$ cat src/rtl/acq_readout_ctrl.sv
// Capture-and-readout sequencer: arms the acquisition block, reads the trigger-aligned window
// from the four channel RAMs and streams it out through a small skid FIFO.
module acq_readout_ctrl #(
  parameter int RAM_WIDTH  = 10,
  parameter int RD_LATENCY = 2,
  parameter int FIFO_DEPTH = 4
) (
  input  logic                 clk,
  input  logic                 rst,
  input  logic                 start_req,
  input  logic                 abort,
  input  logic [3:0]           chan_mask,
  input  logic [RAM_WIDTH-1:0] nsmp,
  input  logic [RAM_WIDTH-1:0] triggerpoint,
  output logic                 start_trigger,
  input  logic                 data_ready,
  input  logic [RAM_WIDTH-1:0] wraddress_triggerpoint,
  output logic                 rden,
  output logic [RAM_WIDTH-1:0] rdaddress,
  input  logic [7:0]           ram_q1,
  input  logic [7:0]           ram_q2,
  input  logic [7:0]           ram_q3,
  input  logic [7:0]           ram_q4,
  output logic [7:0]           tx_data,
  output logic [1:0]           tx_chan,
  output logic                 tx_valid,
  input  logic                 tx_ready,
  output logic                 tx_last,
  output logic                 busy,
  output logic                 done
);
  localparam int PW = $clog2(FIFO_DEPTH);
  localparam int CW = $clog2(FIFO_DEPTH + 1);

  typedef enum logic [2:0] {S_IDLE, S_ARM, S_WAIT_TRIG, S_READ, S_DRAIN, S_DONE} state_e;
  typedef struct packed { logic v; logic [1:0] chan; logic last; } pipe_t;
  typedef struct packed { logic [1:0] chan; logic last; logic [7:0] data; } entry_t;

  state_e               state_q, state_d;
  logic [3:0]           mask_q, mask_d;
  logic [RAM_WIDTH-1:0] nsmp_q, nsmp_d, tp_q, tp_d, base_q, base_d, idx_q, idx_d;
  logic [1:0]           chan_q, chan_d;
  pipe_t                pipe_q [RD_LATENCY];
  entry_t               fifo_q [FIFO_DEPTH];
  logic [PW-1:0]        wr_ptr_q, rd_ptr_q;
  logic [CW-1:0]        cnt_q, inflight;
  logic                 issue, room, is_last, last_issue, push, pop;
  logic                 nxt_found;
  logic [1:0]           nxt_chan, first_chan;
  entry_t               head, push_entry;

  // Lowest enabled channel overall, and the next enabled channel above the current one.
  always_comb begin
    first_chan = '0;
    nxt_found  = 1'b0;
    nxt_chan   = '0;
    for (int c = 3; c >= 0; c--) begin
      if (mask_q[c]) first_chan = 2'(c);
      if (mask_q[c] && (2'(c) > chan_q)) begin
        nxt_found = 1'b1;
        nxt_chan  = 2'(c);
      end
    end
  end

  always_comb begin
    inflight = '0;
    for (int i = 0; i < RD_LATENCY; i++) inflight = inflight + CW'(pipe_q[i].v);
  end

  assign room       = ({1'b0, cnt_q} + {1'b0, inflight}) < (CW+1)'(FIFO_DEPTH);
  assign is_last    = (idx_q == nsmp_q - RAM_WIDTH'(1));
  assign last_issue = is_last && !nxt_found;

  // NOTE: every signal gets a default before the case so no path leaves it unassigned (no latches).
  always_comb begin
    state_d = state_q;
    mask_d  = mask_q;
    nsmp_d  = nsmp_q;
    tp_d    = tp_q;
    base_d  = base_q;
    idx_d   = idx_q;
    chan_d  = chan_q;
    issue   = 1'b0;
    unique case (state_q)
      S_IDLE: if (start_req) begin
        mask_d  = chan_mask;
        nsmp_d  = nsmp;
        tp_d    = triggerpoint;
        state_d = (chan_mask == '0 || nsmp == '0) ? S_DONE : S_ARM;
      end
      S_ARM: if (!data_ready) state_d = S_WAIT_TRIG;
      S_WAIT_TRIG: if (data_ready) begin
        base_d  = wraddress_triggerpoint - tp_q;
        chan_d  = first_chan;
        idx_d   = '0;
        state_d = S_READ;
      end
      S_READ: if (room) begin
        issue = 1'b1;
        if (is_last) begin
          idx_d = '0;
          if (nxt_found) chan_d = nxt_chan;
          else           state_d = S_DRAIN;
        end else begin
          idx_d = idx_q + RAM_WIDTH'(1);
        end
      end
      S_DRAIN: if (cnt_q == '0 && inflight == '0) state_d = S_DONE;
      S_DONE:  state_d = S_IDLE;
      default: state_d = S_IDLE;
    endcase
    if (abort) begin
      state_d = S_IDLE;
      issue   = 1'b0;
    end
  end

  // NOTE: sequential state uses non-blocking assignments so all registers update together.
  always_ff @(posedge clk) begin
    if (rst) begin
      state_q <= S_IDLE;
      mask_q  <= '0;
      nsmp_q  <= '0;
      tp_q    <= '0;
      base_q  <= '0;
      idx_q   <= '0;
      chan_q  <= '0;
    end else begin
      state_q <= state_d;
      mask_q  <= mask_d;
      nsmp_q  <= nsmp_d;
      tp_q    <= tp_d;
      base_q  <= base_d;
      idx_q   <= idx_d;
      chan_q  <= chan_d;
    end
  end

  // Tags travel alongside the RAM so each returning byte knows its channel and last flag.
  always_ff @(posedge clk) begin
    if (rst || abort) begin
      for (int i = 0; i < RD_LATENCY; i++) pipe_q[i] <= '0;
    end else begin
      pipe_q[0] <= {issue, chan_q, issue && last_issue};
      for (int i = 1; i < RD_LATENCY; i++) pipe_q[i] <= pipe_q[i-1];
    end
  end

  assign push = pipe_q[RD_LATENCY-1].v;
  assign pop  = tx_valid && tx_ready;

  always_comb begin
    push_entry.chan = pipe_q[RD_LATENCY-1].chan;
    push_entry.last = pipe_q[RD_LATENCY-1].last;
    unique case (pipe_q[RD_LATENCY-1].chan)
      2'd0:    push_entry.data = ram_q1;
      2'd1:    push_entry.data = ram_q2;
      2'd2:    push_entry.data = ram_q3;
      default: push_entry.data = ram_q4;
    endcase
  end

  always_ff @(posedge clk) begin
    if (rst || abort) begin
      wr_ptr_q <= '0;
      rd_ptr_q <= '0;
      cnt_q    <= '0;
    end else begin
      if (push) wr_ptr_q <= wr_ptr_q + PW'(1);
      if (pop)  rd_ptr_q <= rd_ptr_q + PW'(1);
      cnt_q <= cnt_q + CW'(push) - CW'(pop);
    end
  end

  // NOTE: FIFO storage is not reset; the count gates every read, so stale entries are never seen.
  always_ff @(posedge clk) begin
    if (push) fifo_q[wr_ptr_q] <= push_entry;
  end

  always_ff @(posedge clk) begin
    if (!rst) assert (!(push && !pop && cnt_q == CW'(FIFO_DEPTH)));
  end

  assign head          = fifo_q[rd_ptr_q];
  assign tx_valid      = (cnt_q != '0);
  assign tx_data       = tx_valid ? head.data : '0;
  assign tx_chan       = tx_valid ? head.chan : '0;
  assign tx_last       = tx_valid && head.last;
  assign rden          = issue;
  assign rdaddress     = base_q + idx_q;
  assign start_trigger = (state_q == S_ARM) && !abort;
  assign busy          = (state_q != S_IDLE);
  assign done          = (state_q == S_DONE);
endmodule
$ cat config.mk
export PLATFORM = asap7
export DESIGN_NAME = acq_readout_ctrl
export DESIGN_NICKNAME = d
export VERILOG_FILES = /design/src/rtl/acq_readout_ctrl.sv
export SDC_FILE = /design/constraint.sdc
export NUM_CORES = 1
export LEC_CHECK = 0
export BUFFER_PORTS_ARGS = -buffer_cell BUFx2_ASAP7_75t_R
export CAP_MARGIN = 30
export CORE_MARGIN = 1
export CORE_UTILIZATION = 63
export CORNER = BC
export DETAILED_ROUTE_END_ITERATION = 10
export GPL_TIMING_DRIVEN = 0
export MAX_ROUTING_LAYER = M5
export PLACE_DENSITY_LB_ADDON = 0.05
export SETUP_SLACK_MARGIN = 20.0
export SYNTH_ARGS = -nofsm -noshare
export SYNTH_HDL_FRONTEND = slang
export SYNTH_SLANG_ARGS = --single-unit
$ cat constraint.sdc
# times in ps, capacitances in fF
create_clock -name clk -period 415 [get_ports clk]
set_clock_uncertainty 15 [all_clocks]
set_input_delay 0 -clock clk [delete_from_list [all_inputs] [get_ports clk]]
set_output_delay 0 -clock clk [all_outputs]
set_load 3 [all_outputs]
$ cat asap7_excerpts/config.mk
# Some lines of asap7/config.mk
# The design's config.mk overrides what is set with ?=.
export DONT_USE_CELLS          = *x1p*_ASAP7* *xp*_ASAP7*
export DONT_USE_CELLS          += SDF* ICG*
export MIN_ROUTING_LAYER       ?= M2
export MIN_CLK_ROUTING_LAYER   ?= M4
export MAX_ROUTING_LAYER       ?= M7
$ cat asap7_excerpts/tech.lef
# Some lines of asap7/lef/asap7_tech_1x_201209.lef
LAYER M2
  TYPE ROUTING ;
  DIRECTION HORIZONTAL ;
  WIDTH 0.018 ;
  PITCH 0.045 0.036 ;
END M2
LAYER M3
  TYPE ROUTING ;
  DIRECTION VERTICAL ;
  PITCH 0.036 ;
  WIDTH 0.018 ;
END M3
LAYER M4
  TYPE ROUTING ;
  DIRECTION HORIZONTAL ;
  PITCH 0.048 ;
  WIDTH 0.024 ;
END M4
LAYER M5
  TYPE ROUTING ;
  DIRECTION VERTICAL ;
  PITCH 0.048 ;
  WIDTH 0.024 ;
END M5
LAYER M6
  TYPE ROUTING ;
  DIRECTION HORIZONTAL ;
  PITCH 0.064 ;
  WIDTH 0.032 ;
END M6
LAYER M7
  TYPE ROUTING ;
  DIRECTION VERTICAL ;
  PITCH 0.064 ;
  WIDTH 0.032 ;
  TYPE ROUTING ;
  DIRECTION VERTICAL ;
END M7
# Some lines of asap7/lef/asap7sc7p5t_28_R_1x_220121a.lef
SITE asap7sc7p5t
  CLASS CORE ;
  SIZE 0.054 BY 0.270 ;
END asap7sc7p5t
$ cat asap7_excerpts/setRC.tcl
# Some lines of asap7/setRC.tcl
# Resistance in kohm and capacitance in fF, per um of wire. Final timing uses extracted values instead.
set_layer_rc -layer M2 -resistance 4.62311E-02 -capacitance 1.84542E-01
set_layer_rc -layer M3 -resistance 3.63251E-02 -capacitance 1.53955E-01
set_layer_rc -layer M4 -resistance 2.03083E-02 -capacitance 1.89434E-01
set_layer_rc -layer M5 -resistance 1.93005E-02 -capacitance 1.71593E-01
set_layer_rc -layer M6 -resistance 1.18619E-02 -capacitance 1.76146E-01
set_layer_rc -layer M7 -resistance 1.25311E-02 -capacitance 1.47030E-01
set_wire_rc -signal -resistance 3.23151E-02 -capacitance 1.73323E-01
set_wire_rc -clock -resistance 5.13971E-02 -capacitance 1.44549E-01
$ cat asap7_excerpts/cells.lib
/* Excerpt of the cell library that the flow read, with its values unchanged. Cells: for some kinds
   of gate, the type with the most instances after synthesis of run 1. Some cells of the worst setup
   path after synthesis of run 1 are included. Some of that path's arcs have their delay table, in
   full. Of an arc's conditions, only those that set its delay on the path are kept. Further tables
   are examples, with their first few index points only. All files have the units and conditions of
   the first. Other cells, attributes and tables are omitted. */
/* asap7/lib/NLDM/asap7sc7p5t_OA_RVT_FF_nldm_211120.lib.gz */
library (asap7sc7p5t_OA_RVT_FF_nldm_211120) {
  delay_model : table_lookup;
  capacitive_load_unit (1,ff);
  leakage_power_unit : "1pW";
  time_unit : "1ps";
  voltage_unit : "1V";
  nom_temperature : 0;
  nom_voltage : 0.77;
  operating_conditions (PVT_0P77V_0C) {
    process : 1;
    temperature : 0;
    voltage : 0.77;
  }
  lu_table_template (delay_template_7x7_x1) {
    variable_1 : input_net_transition;
    variable_2 : total_output_net_capacitance;
  }
  cell (OA211x2_ASAP7_75t_R) {
    area : 0.11664;
    leakage_power () {
      value : 109.87;
    }
    pin (Y) {
      direction : output;
      function : "(A1 * B * C) + (A2 * B * C)";
      max_capacitance : 92.16;
      timing () {
        related_pin : "C";
        timing_sense : positive_unate;
        timing_type : combinational;
        when : "(A1 * A2 * B)";
        cell_fall (delay_template_7x7_x1) {
          index_1 ("5, 10, 20, 40, 80, 160, 320");
          index_2 ("1.44, 2.88, 5.76, 11.52, 23.04, 46.08, 92.16");
          values ( \
            "27.1437, 30.0481, 34.6625, 42.3958, 56.3538, 83.3534, 137.074", \
            "28.6706, 31.5883, 36.2155, 43.9349, 57.895, 84.929, 138.605", \
            "31.9513, 34.8739, 39.486, 47.2416, 61.2327, 88.2592, 141.959", \
            "39.046, 41.9706, 46.5695, 54.2892, 68.2576, 95.2904, 148.977", \
            "51.105, 54.2167, 59.0118, 66.8086, 80.8461, 107.709, 161.442", \
            "68.6112, 72.0345, 77.2663, 85.5249, 99.8177, 126.838, 180.398", \
            "94.7547, 98.6063, 104.514, 113.382, 128.08, 155.176, 208.584" \
          );
        }
      }
    }
    pin (A1) {
      direction : input;
      capacitance : 0.541166;
    }
    pin (A2) {
      direction : input;
      capacitance : 0.570419;
    }
    pin (B) {
      direction : input;
      capacitance : 0.437017;
    }
    pin (C) {
      direction : input;
      capacitance : 0.447261;
    }
  }
}
/* asap7/lib/NLDM/asap7sc7p5t_SIMPLE_RVT_FF_nldm_211120.lib.gz */
library (asap7sc7p5t_SIMPLE_RVT_FF_nldm_250407) {
  lu_table_template (delay_template_7x7) {
    variable_1 : input_net_transition;
    variable_2 : total_output_net_capacitance;
  }
  cell (NAND2x1_ASAP7_75t_R) {
    area : 0.08748;
    cell_leakage_power : 73.0228;
    leakage_power () {
      value : 73.0228;
    }
    pin (Y) {
      direction : output;
      function : "(!A) + (!B)";
      max_capacitance : 46.08;
    }
    pin (A) {
      direction : input;
      capacitance : 1.07898;
    }
    pin (B) {
      direction : input;
      capacitance : 1.08055;
    }
  }
  cell (NOR2x1_ASAP7_75t_R) {
    area : 0.08748;
    pin (Y) {
      direction : output;
      function : "(!A * !B)";
      max_capacitance : 46.08;
      timing () {
        related_pin : "A";
        timing_sense : negative_unate;
        timing_type : combinational;
        cell_rise (delay_template_7x7) {
          index_1 ("5, 10, 20, 40, 80, 160, 320");
          index_2 ("0.72, 1.44, 2.88, 5.76, 11.52, 23.04, 46.08");
          values ( \
            "6.86443, 8.7756, 12.5136, 19.903, 34.6269, 64.0376, 122.84", \
            "8.09743, 10.0696, 13.8263, 21.2394, 35.9857, 65.4102, 124.214", \
            "9.68593, 12.0373, 16.2116, 23.694, 38.4751, 67.9067, 126.715", \
            "11.8207, 14.7139, 19.708, 28.227, 43.2802, 72.8003, 131.671", \
            "14.3046, 18.1744, 24.5239, 34.8944, 52.2046, 82.3969, 141.324", \
            "17.0951, 22.3245, 30.7872, 44.084, 65.2124, 100.05, 160.623", \
            "20.6172, 27.5904, 38.7637, 56.2782, 83.3718, 126.063, 195.986" \
          );
        }
      }
    }
    pin (A) {
      direction : input;
      capacitance : 1.08944;
    }
    pin (B) {
      direction : input;
      capacitance : 1.10419;
    }
  }
}
/* asap7/lib/NLDM/asap7sc7p5t_SEQ_RVT_FF_nldm_220123.lib */
library (asap7sc7p5t_SEQ_RVT_FF_nldm_220123) {
  lu_table_template (delay_template_7x7) {
    variable_1 : input_net_transition;
    variable_2 : total_output_net_capacitance;
  }
  power_lut_template (passive_power_template_7x1) {
    variable_1 : input_transition_time;
  }
  cell (DFFHQNx1_ASAP7_75t_R) {
    area : 0.2916;
    leakage_power () {
      value : 150.698;
    }
    pin (QN) {
      direction : output;
      function : "IQN";
      max_capacitance : 46.08;
      timing () {
        related_pin : "CLK";
        timing_sense : non_unate;
        timing_type : rising_edge;
        cell_fall (delay_template_7x7) {
          index_1 ("5, 10, 20, 40, 80, 160, 320");
          index_2 ("0.72, 1.44, 2.88, 5.76, 11.52, 23.04, 46.08");
          values ( \
            "32.221, 35.789, 41.5655, 50.4255, 65.2031, 92.4605, 145.878", \
            "33.746, 37.3171, 43.095, 51.954, 66.7169, 93.9906, 147.409", \
            "36.461, 40.0331, 45.8049, 54.6668, 69.46, 96.7046, 150.123", \
            "40.3932, 43.9543, 49.7248, 58.5865, 73.3693, 100.627, 154.045", \
            "45.564, 49.1282, 54.8955, 63.7651, 78.5317, 105.809, 159.231", \
            "52.3004, 55.8437, 61.6145, 70.4879, 85.2735, 112.537, 165.966", \
            "60.604, 64.1543, 69.9242, 78.7897, 93.5819, 120.861, 174.31" \
          );
        }
      }
    }
    pin (CLK) {
      direction : input;
      capacitance : 0.52201;
      internal_power () {
        when : "(!D * !QN)";
        fall_power (passive_power_template_7x1) {
          index_1 ("5, 10, 20");
          values ( \
            "0.729938, 0.724046, 0.718802" \
          );
        }
      }
    }
    pin (D) {
      direction : input;
      capacitance : 0.62135;
    }
    ff (IQN,IQNN) {
      clocked_on : "CLK";
      next_state : "!D";
    }
  }
}
; ---- Yosys cells after proc, flatten, opt, wreduce, memory -nomap -nowiden
; Memories as Yosys holds them, arrays and structs flattened. A register that Yosys moved wholly into a read port is not among the register bits.
; Index checks and enable logic that the tools add are counted.
[totals]
regBits = 56
mem_bits_rw = 52
inputBits = 72
output_inout_bits = 26
word_cells = 115
memories = 2
[classes]
addsub = 10
order_cmp = 4
eq_ne = 16
mux = 43
bitwise = 2
reduce_logical = 28
[memory_table]
columns = memory, depth, word_bits, rd, rd_clocked_by_memory_dff, wr, line_no
row1 = fifo_q, 4, 11, 1, 1, 1, 44  ; entry_t fifo_q [FIFO_DEPTH];
row2 = pipe_q, 2, 4, 2, 0, 2, 43  ; pipe_t pipe_q [RD_LATENCY];
[ops]
columns = operator, count
row1 = 10-bit two-way mux, 3
row2 = 2-bit two-way mux, 14
row3 = 3-bit two-way mux, 8
row4 = 8-bit one-hot mux with 3 select lines, 1
row5 = 10-bit one-hot mux with 2 select lines, 1
row6 = 2-bit != test (second input constant), 8
row7 = 3-bit one-hot mux with 5 select lines, 1
row8 = 1-bit two-way mux, 11
row9 = 10-bit by 1-bit adder with 10-bit output (second input constant), 1
row10 = 10-bit adder, 1
row11 = 10-bit equality test, 1
row12 = 10-bit zero test, 1
row13 = 10-bit by 1-bit subtractor with 10-bit output (second input constant), 1
row14 = 10-bit subtractor, 1
row15 = 1-bit logical AND, 9
row16 = 3-bit zero test, 3
row17 = 4-bit two-way mux, 2
row18 = 8-bit two-way mux, 1
row19 = 7-bit AND reduction, 1
row20 = 3-bit by 2-bit equality test with 1-bit output (second input constant), 2
row21 = 3-bit equality test (second input constant), 2
row22 = 3-bit nonzero test, 2
row23 = 5-bit AND reduction, 1
row24 = 2-bit by 1-bit adder with 2-bit output (second input constant), 2
row25 = 20 further kinds, 25

; ---- Longest topological paths before layout
; Gate-level depths: netlist of run 1.
[depth]
depth_word = 9
mapped_depth = 11
ltp_nobuf = 11

; ---- Worst setup path after synthesis of run 1
; Ideal clock, no wire load.
[synth_path]
path_type = reg2reg
start = register tp_q[0]
end = register base_q[9]
setup_time_ps = 10.1
t_arrival_ps = 272.9
setup_slack_ps = 117.0
path_stages_with_launch = 12
period_less_slack_ps = 298.0
path_cell_list = DFFHQNx1 > NOR2x1 > FAx1 > INVx1 > FAx1 > MAJx2 > MAJx2 > MAJx2 > MAJx2 > OA211x2 > OR4x1 > OA211x2
[synth_via]
elab_chain_len = 1
[synth_rtl]
columns = element, line_no
row1 = from (decl), 41  ; logic [RAM_WIDTH-1:0] nsmp_q, nsmp_d, tp_q, tp_d, base_q, base_d, idx_q, idx_d;
row2 = from (signal assigned), 133  ; tp_q <= tp_d;
row3 = 10-bit subtractor, 94  ; base_d = wraddress_triggerpoint - tp_q;
row4 = to (signal assigned), 134  ; base_q <= base_d;
row5 = to (decl), 41
; Every way passes these cells.
; A chain may end at the register's enable or synchronous reset.

; ---- Final worst setup path of run 1
[layout_path]
start = register idx_q[1]
end = output port rdaddress[8]
[layout_via]
elab_chain_len = 1
[layout_rtl]
columns = element, line_no
row1 = from (decl), 41
row2 = from (signal assigned), 135  ; idx_q <= idx_d;
row3 = 10-bit adder, 191  ; assign rdaddress = base_q + idx_q;
row4 = to (decl), 19  ; output logic [RAM_WIDTH-1:0] rdaddress,
; Every way passes these cells.

; ---- Cells and area after synthesis of run 1, for the excerpt's cell types
[synth_cells_by_type]
columns = cell_type, count, total_area_um2
row1 = DFFHQNx1, 110, 32.076
row2 = NAND2x1, 86, 7.523
row3 = OA211x2, 64, 7.465
row4 = NOR2x1, 39, 3.412
row5 = types not in the excerpt (37), 422, 41.845
row6 = total, 721, 92.321

; ---- Cell delays on the worst setup path before layout of run 1
; Ideal clock, no wire load.
[synth_path_start]
path_type = reg2reg
launch_clk_at_ps = 0.0
[synth_path_arcs]
columns = cell_type, arc, edges, input_slew_ps, fanout, load_cap_fF, cell_delay_ps, out_arrival_ps
row1 = DFFHQNx1, CLK->QN, rise->fall, 0.0, 3, 3.22, 41.1, 41.1
row2 = NOR2x1, A->Y, fall->rise, 26.3, 1, 1.65, 13.5, 54.6
row3 = FAx1, CI->CON, rise->fall, 15.7, 2, 1.76, 18.6, 73.2
row4 = INVx1, A->Y, fall->rise, 27.7, 1, 1.65, 13.8, 86.9
row5 = FAx1, CI->CON, rise->fall, 16.9, 2, 2.15, 20.5, 107.5
row6 = MAJx2, C->Y, fall->fall, 31.1, 1, 1.08, 24.8, 132.3
row7 = MAJx2, C->Y, fall->fall, 8.3, 2, 2.16, 21.7, 153.9
row8 = MAJx2, C->Y, fall->fall, 11.0, 1, 1.08, 20.4, 174.4
row9 = MAJx2, C->Y, fall->fall, 8.3, 2, 1.52, 20.5, 194.9
row10 = OA211x2, C->Y, fall->fall, 9.4, 2, 1.70, 29.0, 223.9
row11 = OR4x1, B->Y, fall->fall, 11.9, 1, 0.43, 23.9, 247.9
row12 = OA211x2, B->Y, fall->fall, 8.4, 1, 0.62, 25.0, 272.9
[synth_capture]
t_arrival_ps = 272.9
t_required_ps = 389.9
setup_slack_ps = 117.0

==> results.toml, run 1 <==
[floorplanning]
ios = 98
start_util_pct = 64.5
row_count = 44
die_h_um = 14.1
die_w_um = 14.1
core_area_sq_um = 143
dieArea_sq_um = 199

[hold_path]
hold_depth = 6
worst_hold_path_type = "primary input to register"
worstHoldStart = "nsmp[0]"
hold_path_end = "nsmp_q[0]$_SDFFE_PP0P_"

[finish]
final_layout_size_suffix_gt1_share_pct = 58.4
fill_cells = 601
instances_no_fill = 1116
final_cell_mix = "BUFx2 (330), DFFHQNx1 (110), NAND2x1 (86)"
nets = 1100
layout.cells.most_common = "BUFx2"
multiInputGateArea_sq_um = 53.5
antenna_cells = 0
seq_area_sq_um = 32.1
syn_to_final_growth_pct = 28.1

[clocking]
insertion_delay_ps = 51
cts.htree.levels = 3
cts_max_path_buffers = 2
clkSinkCount = 110
clkSlewWorstSetupHoldPaths_ps = 23
cts.hold.buffers_added = 186
cts_tree = "built"
postCtsSetupRepairBufs = 0
cts_buffers = 9
postCtsResizedCells = 0
cts-root-buf = "BUFx4"

[job]
drv_cap = 0

[logic_synthesis]
synth-seq-area-share_pct = 34.7
synthXorXnorAreaFrac_pct = 9.05
syn_inst = 721
synth-warning-count = 1
synth-adder-area-share_pct = 3.87
synth_comb_area_leader = "simple AND/OR/NAND/NOR gates"
synth.cell_area_sq_um = 92.3
synthSimpleGateAreaFrac_pct = 23.1
synth_compound_area_share_pct = 21.9
syn_nets = 797
ys_ff_latch = 110
synth_top_flop_cell = "DFFHQNx1"
async_flop_share_pct = 0
synth.distinct_cells = 41
synth.avg_cell_area_sq_um = 0.128

[place]
gp_congestion = 0.631
hpwl_mm = 1.37
io_buffers = 96
dp.cells = 905

[sta]
slew_headroom_pct = 84.0
fin_crit_ps = 349
drv_slew = 0
fin_setup_tns_ps = 0
layout_worst_path_cycle_share_pct = 84.1
worstMarginPinSlew_ps = 51.2
final_hold_viol_count = 0
max_freq_mhz = 2860
setup_viol = 0
rsz0062_at_grt = "false"

[global_route]
grt_pass1_wl_mm = 3.54
top_usage_layer = "M3"
track_usage_pct = 18.2
grt.overflow.total = 0
m2_usage_pct = 26.7
globalRoutem4Util_pct = 2.43
first_global_vias = 7555
grt_max_degree = 18
m3_usage_pct = 33.8

[worst_setup_path]
reg2regPathDepth = 12
end_kind = "output pin"
path_class = "register to output pin"
reg2reg_to = "base_q[9]$_SDFFE_PP0P_"
cp_data_arrival_time_ps = 334
r2r-start = "tp_q[0]$_SDFFE_PP0P_"
rrSetupSlack_ps = 82
required_ps = 400
critPathMaxFanout = 7
critPathLaunchType = "register"

[detailed_routing]
vias = 7768
final_antenna_net_count = 0
firstDrtPassIters = 4
wl_m2_um = 729
wl_m4_um = 219
m3_length_mm = 1.25
drt-total-wl_mm = 2.27
drc_errors = 0
drtIter0Drc = 211
viasPerCell = 6.96
wl_per_cell_um = 2.03

[power]
p_leak_nw = 82.3
powerDensity_nw_per_um2 = 7650
ir_drop_mv = 3.57

[outcome]
status = "finished clean"
## synthesized netlist by cell type, types with 2 or more instances
library cell	number	area share [%]
DFFHQNx1	110	35
NAND2x1	86	8.1
OA211x2	64	8.1
INVx1	63	3.0
AO21x1	54	5.1
OA21x2	45	5.0
NOR2x1	39	3.7
BUFx2	38	3.0
AND2x2	30	2.8
XNOR2x2	30	5.2
MAJx2	21	3.0
XOR2x2	21	3.6
AND3x1	17	1.6
OR2x2	17	1.6
OR3x1	12	1.1
OAI21x1	10	1.3
OR4x1	10	1.1
AND3x2	6	0.66
AOI21x1	6	0.76
BUFx3	6	0.57
BUFx6f	4	0.63
FAx1	4	0.88
NAND3x1	4	0.69
AND2x4	2	0.32
AND4x1	2	0.22
AND4x2	2	0.25
AOI22x1	2	0.32
INVx3	2	0.16
OR5x1	2	0.25
## stage by stage
step	hold WS [ps]	util [%]	instance area, sq um	setup slack, ps	power (mW)
finish	1.42	82.7	118	65.9	0.904
global route	0.476	82.7	118	57.6	0.922
CTS	-12.1	82.2	118	66.1	0.891
detailed placement	7.49	71.2	102	105	0.607
global placement	7.40	71.2	102	110	0.604
floorplan	-8.31	-	92.3	117	0.577
## layer usage
metal	vias to the layer above	part of all wire, %
M7	-	0
M6	0	0
M5	0	3.2
M4	72	9.7
M3	589	55
M2	4089	32
M1	3018	-
## cells by family (layout without fill, tap and decap cells)
kind of cell | Yosys count | count (layout)
xor gates and xnor gates | 52 | 52
DFF | 110 | 110
adders and majority gates | 25 | 25
and+or+nand+nor | 232 | 232
AOI/OAI and AO/OA | 189 | 189
buffers and inverters | 113 | 420
## final cells by class
| type | instances | area share, % |
|---|---|---|
| clock inverter | 3 | 0.222 |
| multi-input combinational | 498 | 45.2 |
| sequential | 110 | 27.1 |
| tap | 88 | 2.17 |
| buffer | 48 | 3.28 |
| timing repair buffer | 292 | 18.0 |
| inverter | 65 | 2.45 |
| clock buffer | 12 | 1.54 |
## registers in the layout (all words and copies together), names as in the netlist, 4 cells and up, named ones only
name	count
tp_q	10
idx_q	10
pipe_q	8
fifo_q	44
base_q	10
mask_q	4
nsmp_q	10
## report_power, final
group / internal [mW] / switching [mW] / total (mW)
clock: 0.122 / 0.137 / 0.259
sequential: 0.413 / 0.0142 / 0.427
combinational: 0.129 / 0.0890 / 0.218
total: 0.664 / 0.240 / 0.904
## worst max path at each step
stage                                     start                endpoint  slack, ps  depth (start not counted)
after floorplan            tp_q[0]$_SDFFE_PP0P_  base_q[9]$_SDFFE_PP0P_        117                         11
after global placement     tp_q[0]$_SDFFE_PP0P_  base_q[9]$_SDFFE_PP0P_        110                         11
after detailed placement   tp_q[0]$_SDFFE_PP0P_  base_q[9]$_SDFFE_PP0P_        105                         11
after CTS                 idx_q[1]$_SDFFE_PP0P_            rdaddress[8]         66                         11
after global routing      idx_q[1]$_SDFFE_PP0P_            rdaddress[8]         58                         11
final                     idx_q[1]$_SDFFE_PP0P_            rdaddress[8]         66                         11
## worst max-delay path, stage by stage, from the launching register on
cell and delay, ps:
DFFHQNx1 36, BUFx2 23, INVx1 22, FAx1 29, MAJx2 29, MAJx2 22
MAJx2 21, MAJx2 22, MAJx2 21, MAJx2 20, XNOR2x2 20, BUFx2 16
(Power assumes the default switching activity.)
==> inputs of run 2 (changes only) <==
- ABC_AREA: unset -> 1
- CORE_UTILIZATION: 63 -> 53
- clock period: 415 -> 290 ps (I/O delays scaled with it)
==> results.toml, run 2 <==
[worst_setup_path]
cp_slowest_cell = "DFFHQNx1"
reg2regPathDepth = 11
end_kind = "output pin"
path_class = "register to output pin"
required_ps = 275
crit_chain = "INVx2 > NAND2x2 > INVx2 > FAx1 > NOR2x1 > OA21x2 > NAND2x1 > AO22x2 > NOR2x1 > OAI21x1 > XNOR2x2 > BUFx6f"
critPathLaunchType = "register"
critPathMaxFanout = 2
cp_data_arrival_time_ps = 267
max_stage_delay_ps = 45

[place]
io_buffers = 96
place_area_sq_um = 107
gp_congestion = 0.643
place_ws_ps = 3.29
hpwl_mm = 1.50

[finish]
final_cell_mix = "BUFx2 (372), DFFHQNx1 (103), INVx1 (83)"
syn_to_final_growth_pct = 34.9
nets = 1236
antenna_cells = 0
layout.cells.most_common = "BUFx2"
largest_register_ffs = 44
utilization_pct = 73.4
final_layout_size_suffix_gt1_share_pct = 52.0
max_flop_register = "fifo_q"
seq_area_sq_um = 32.2
final_area_sq_um = 131
fill_cells = 889
multiInputGateArea_sq_um = 58.8

[sta]
setup_slack_ps = 8.09
slew_headroom_pct = 74.9
drv_slew = 0
max_freq_mhz = 3550
layout_worst_path_cycle_share_pct = 97.2
final_hold_viol_count = 0
worstMarginPinSlew_ps = 80.3
fin_setup_tns_ps = 0
setup_viol = 0
fin_crit_ps = 282
rsz0062_at_grt = "true"

[clocking]
cts_tree = "built"
clkSinkCount = 110
insertion_delay_ps = 52
cts-root-buf = "BUFx4"
cts.htree.levels = 3
cts_buffers = 9
clkSlewWorstSetupHoldPaths_ps = 26
cts_max_path_buffers = 2

[logic_synthesis]
synth.distinct_cells = 32
synth-warning-count = 1
syn_inst = 778
synth.cell_area_sq_um = 97.2
synth-seq-area-share_pct = 33.0
synth.avg_cell_area_sq_um = 0.125
synth.most_common_cell = "DFFHQNx1"
synth_top_cell_by_area = "DFFHQNx1"
async_flop_share_pct = 0
yosys-top-cells-area = "DFFHQNx1 (33%), AOI21x1 (7.3%), NAND2x1 (7.2%), AO21x1 (7.1%), NOR2x1 (6.5%)"
syn_nets = 854
ys_ff_latch = 110
synth_commonest_cells = "DFFHQNx1 (110), INVx1 (91), NAND2x1 (80)"
netlist.area_leader.share_pct = 33.0
synth_top_flop_cell = "DFFHQNx1"

[power]
p_clk_share_pct = 29.2
pwr-share-comb_pct = 26.8
switching_power_mw = 0.408
p_sw_share_pct = 29.4
p_int_mw = 0.979
power.total_mw = 1.39
ir_drop_mv = 4.56
p_seq_share_pct = 44.0
powerDensity_nw_per_um2 = 10600
p_leak_nw = 88.2

[floorplanning]
row_count = 49
start_util_pct = 54.4
dieArea_sq_um = 242
ios = 98
die_h_um = 15.5
die_w_um = 15.5
core_area_sq_um = 179

[job]
drv_cap = 0

[global_route]
grt_pass1_wl_mm = 3.49
grt_max_degree = 20
track_usage_pct = 14.1
first_global_vias = 7855
grt.overflow.total = 0

[outcome]
status = "finished clean"

[detailed_routing]
vias = 7975
wl_per_cell_um = 1.76
drt-total-wl_mm = 2.22
drc_errors = 0
final_antenna_net_count = 0
drtIter0Drc = 134
firstDrtPassIters = 4
viasPerCell = 6.31

[hold_path]
hold_depth = 7
worst_hold_path_type = "primary input to register"
run 2: cell types whose count changed in the layout (fill, tap and decap cells not counted), moves of 25 or more:
cell,previous run,this run
XNOR2x2,30,5
BUFx2,330,372
NOR2x1,39,72
AOI21x1,6,61
AO21x1,54,79
OA211x2,64,25
run 2: critical path, delay by kind of cell (launching register included):
| kind | cells | cell delay [ps] |
|---|---|---|
| simple gates | 4 | 41 |
| flops | 1 | 45 |
| buf+inv | 3 | 31 |
| xor+xnor | 1 | 26 |
| fa+ha+maj | 1 | 22 |
| compound gates | 3 | 49 |
run 2: final cells by class:
cell class,count,area share (%)
clock buffer,12,1.46
sequential,110,24.5
multi-input combinational,544,44.9
clock inverter,4,0.645
timing repair buffer,371,21.0
buffer,32,2.11
inverter,92,3.20
tap,98,2.18
run 2: worst paths after layout:
kind                      startpoint                      end  slack, ps
min                        ram_q4[1]   fifo_q[3][1]$_DFFE_PP_          1
min reg2reg  pipe_q[0][0]$_SDFF_PP0_  pipe_q[0][4]$_SDFF_PP0_         16
max reg2reg   nsmp_q[2]$_SDFFE_PP0P_    idx_q[1]$_SDFFE_PP0P_         27
max           base_q[0]$_SDFFE_PP0P_             rdaddress[8]          8
run 2: power by group through the flow:
stage               clock [mW]  sequential, mW  combinational [mW]
detailed placement           0           0.632               0.279
CTS                      0.404           0.610               0.351
global placement             0           0.632               0.275
global route             0.421           0.612               0.386
floorplan                    0           0.630               0.235
finish                   0.405           0.610               0.372
run 2: kinds of logic after synthesis:
family | after synthesis | synth area share, %
AND/OR/NAND/NOR | 264 | 26.0
AO/OA/AOI/OAI | 232 | 26.1
buffers and inverters | 124 | 6.92
flip-flops | 110 | 33.0
XOR/XNOR | 42 | 6.96
adder cells (fa/ha/maj) | 6 | 1.11
run 2: metal layers:
metal | vias to the layer above | routed length (um) | global-route usage [%]
M3 | 353 | 1210 | 25.0
M6 | 0 | 0 | -
M7 | - | 0 | -
M5 | 0 | 87 | 3.31
M1 | 3301 | - | -
M2 | 4240 | 785 | 21.9
M4 | 81 | 134 | 1.78
run 2: stage by stage:
stage / hold WS (ps) / instances
2_1_floorplan: -7.13 / 778
3_3_place_gp: -4.32 / 972
3_5_place_dp: -4.27 / 972
4_1_cts: -16.1 / 1213
5_1_grt: 0.0552 / 1263
6_report: 1.16 / 1263
run 2: timing repair:
item                                   CTS  global route
setup endpoints to repair               15             8
pin swaps                               11             9
endpoints found under the hold margin   93            30
hold buffers                           204            48
setup buffers                           21             2
gates resized for setup                 29             4
==> inputs of run 3 (changes only) <==
- PLACE_DENSITY: unset -> 0.78
- PLACE_DENSITY_LB_ADDON: 0.05 -> unset
==> results.toml, run 3 (synthesized netlist as in run 2, its figures left out) <==
[floorplanning]
ios = 98
die_w_um = 15.5
row_count = 49
core_area_sq_um = 179
die_h_um = 15.5
start_util_pct = 54.4
dieArea_sq_um = 242

[outcome]
status = "finished clean"

[global_route]
track_usage_pct = 13.9
first_global_vias = 7453
grt.overflow.total = 0
grt_pass1_wl_mm = 3.41
grt_max_degree = 20

[power]
p_int_mw = 0.929
switching_power_mw = 0.412
p_sw_share_pct = 30.7
power.total_mw = 1.34
p_seq_share_pct = 45.6
pwr-share-comb_pct = 27.6
p_leak_nw = 87.1
p_clk_share_pct = 26.9
ir_drop_mv = 3.71
powerDensity_nw_per_um2 = 10300

[finish]
nets = 1232
final_cell_mix = "BUFx2 (373), DFFHQNx1 (102), INVx1 (85)"
max_flop_register = "fifo_q"
final_layout_size_suffix_gt1_share_pct = 51.6
layout.cells.most_common = "BUFx2"
utilization_pct = 72.8
instances_no_fill = 1259
final_area_sq_um = 130
antenna_cells = 0
syn_to_final_growth_pct = 33.8
largest_register_ffs = 44

[hold_path]
hold_depth = 6
worst_hold_path_type = "primary input to register"
hold_path_end = "tp_q[6]$_SDFFE_PP0P_"
worstHoldStart = "triggerpoint[6]"

[sta]
rsz0062_at_grt = "true"
final_hold_viol_count = 0
worstMarginPinSlew_ps = 80.3
setup_viol = 0
setup_slack_ps = 12.6
max_freq_mhz = 3610
drv_slew = 0
fin_crit_ps = 277
layout_worst_path_cycle_share_pct = 95.6
fin_setup_tns_ps = 0
slew_headroom_pct = 74.9
holdWs_ps = 0.781

[detailed_routing]
drt-total-wl_mm = 2.28
drtIter0Drc = 75
wl_per_cell_um = 1.81
drc_errors = 0
firstDrtPassIters = 4
viasPerCell = 6.49
vias = 8168
final_antenna_net_count = 0

[worst_setup_path]
path_class = "register to output pin"
end_kind = "output pin"
r2r-start = "tp_q[0]$_SDFFE_PP0P_"
cp_data_arrival_time_ps = 262
critPathLaunchType = "register"
required_ps = 275
rrSetupSlack_ps = 21
critPathMaxFanout = 2
reg2reg_to = "base_q[8]$_SDFFE_PP0P_"
reg2regPathDepth = 12

[clocking]
cts_tree = "built"
cts_buffers = 9
cts.htree.levels = 3
clkSinkCount = 110
cts-root-buf = "BUFx4"
clkSlewWorstSetupHoldPaths_ps = 26
cts_max_path_buffers = 2
insertion_delay_ps = 53

[place]
gp_congestion = 0.640
io_buffers = 96
dp.cells = 972
hpwl_mm = 1.40
place_ws_ps = 6.08
place_area_sq_um = 107

[job]
drv_cap = 0
-- run 3: timing repair --
item / CTS / global route
pin swaps: 8 / 4
endpoints found under the hold margin: 95 / 29
hold buffers: 203 / 49
gates resized for setup: 26 / 4
setup buffers: 17 / 2
endpoints found under the setup margin: 14 / 8
cloned: 0 / 0
-- run 3: power groups by stage --
| stage | combinational, mW | clock, mW | sequential (mW) |
|---|---|---|---|
| floorplan | 0.235 | 0 | 0.630 |
| global placement | 0.275 | 0 | 0.632 |
| detailed placement | 0.277 | 0 | 0.632 |
| CTS | 0.344 | 0.361 | 0.610 |
| global route | 0.384 | 0.375 | 0.612 |
| finish | 0.370 | 0.361 | 0.611 |
-- run 3: metal layers --
metal | part of all wire (%) | wire, um | vias up | track usage (%)
M1 | - | - | 3293 | -
M2 | 36 | 828 | 4371 | 23.3
M3 | 54 | 1230 | 446 | 23.7
M4 | 7.8 | 178 | 58 | 2.12
M5 | 2.1 | 49 | 0 | 2.17
M6 | 0 | 0 | 0 | -
M7 | 0 | 0 | - | -
-- run 3: worst max-delay path by stage --
stage	endpoint	slack [ps]	start
2_1_floorplan	idx_q[0]$_SDFFE_PP0P_	22	nsmp_q[3]$_SDFFE_PP0P_
3_3_place_gp	idx_q[2]$_SDFFE_PP0P_	9	nsmp_q[2]$_SDFFE_PP0P_
3_5_place_dp	idx_q[4]$_SDFFE_PP0P_	6	nsmp_q[2]$_SDFFE_PP0P_
4_1_cts	rdaddress[8]	9	idx_q[0]$_SDFFE_PP0P_
5_1_grt	rdaddress[8]	4	idx_q[0]$_SDFFE_PP0P_
6_report	rdaddress[8]	13	idx_q[0]$_SDFFE_PP0P_
-- run 3: layout make-up --
| class | count | area (sq um) |
|---|---|---|
| Clock inverter | 5 | 0.802 |
| Multi-Input combinational cell | 544 | 58.7 |
| Clock buffer | 11 | 1.43 |
| Buffer | 32 | 2.83 |
| Tap cell | 98 | 2.86 |
| Inverter | 92 | 4.17 |
| Timing Repair Buffer | 367 | 27.1 |
| Sequential cell | 110 | 32.2 |
| Fill cell | 840 | 48.6 |
-- run 3: critical path, stage by stage, from the launching register on --
cell	delay, ps
DFFHQNx2	48
INVx3	7
NAND2x1	8
INVx1	9
FAx1	22
NOR2x1	11
OA21x2	20
NAND2x1	8
AO22x2	18
NOR2x1	9
OAI21x1	10
XNOR2x2	27
BUFx6f	13
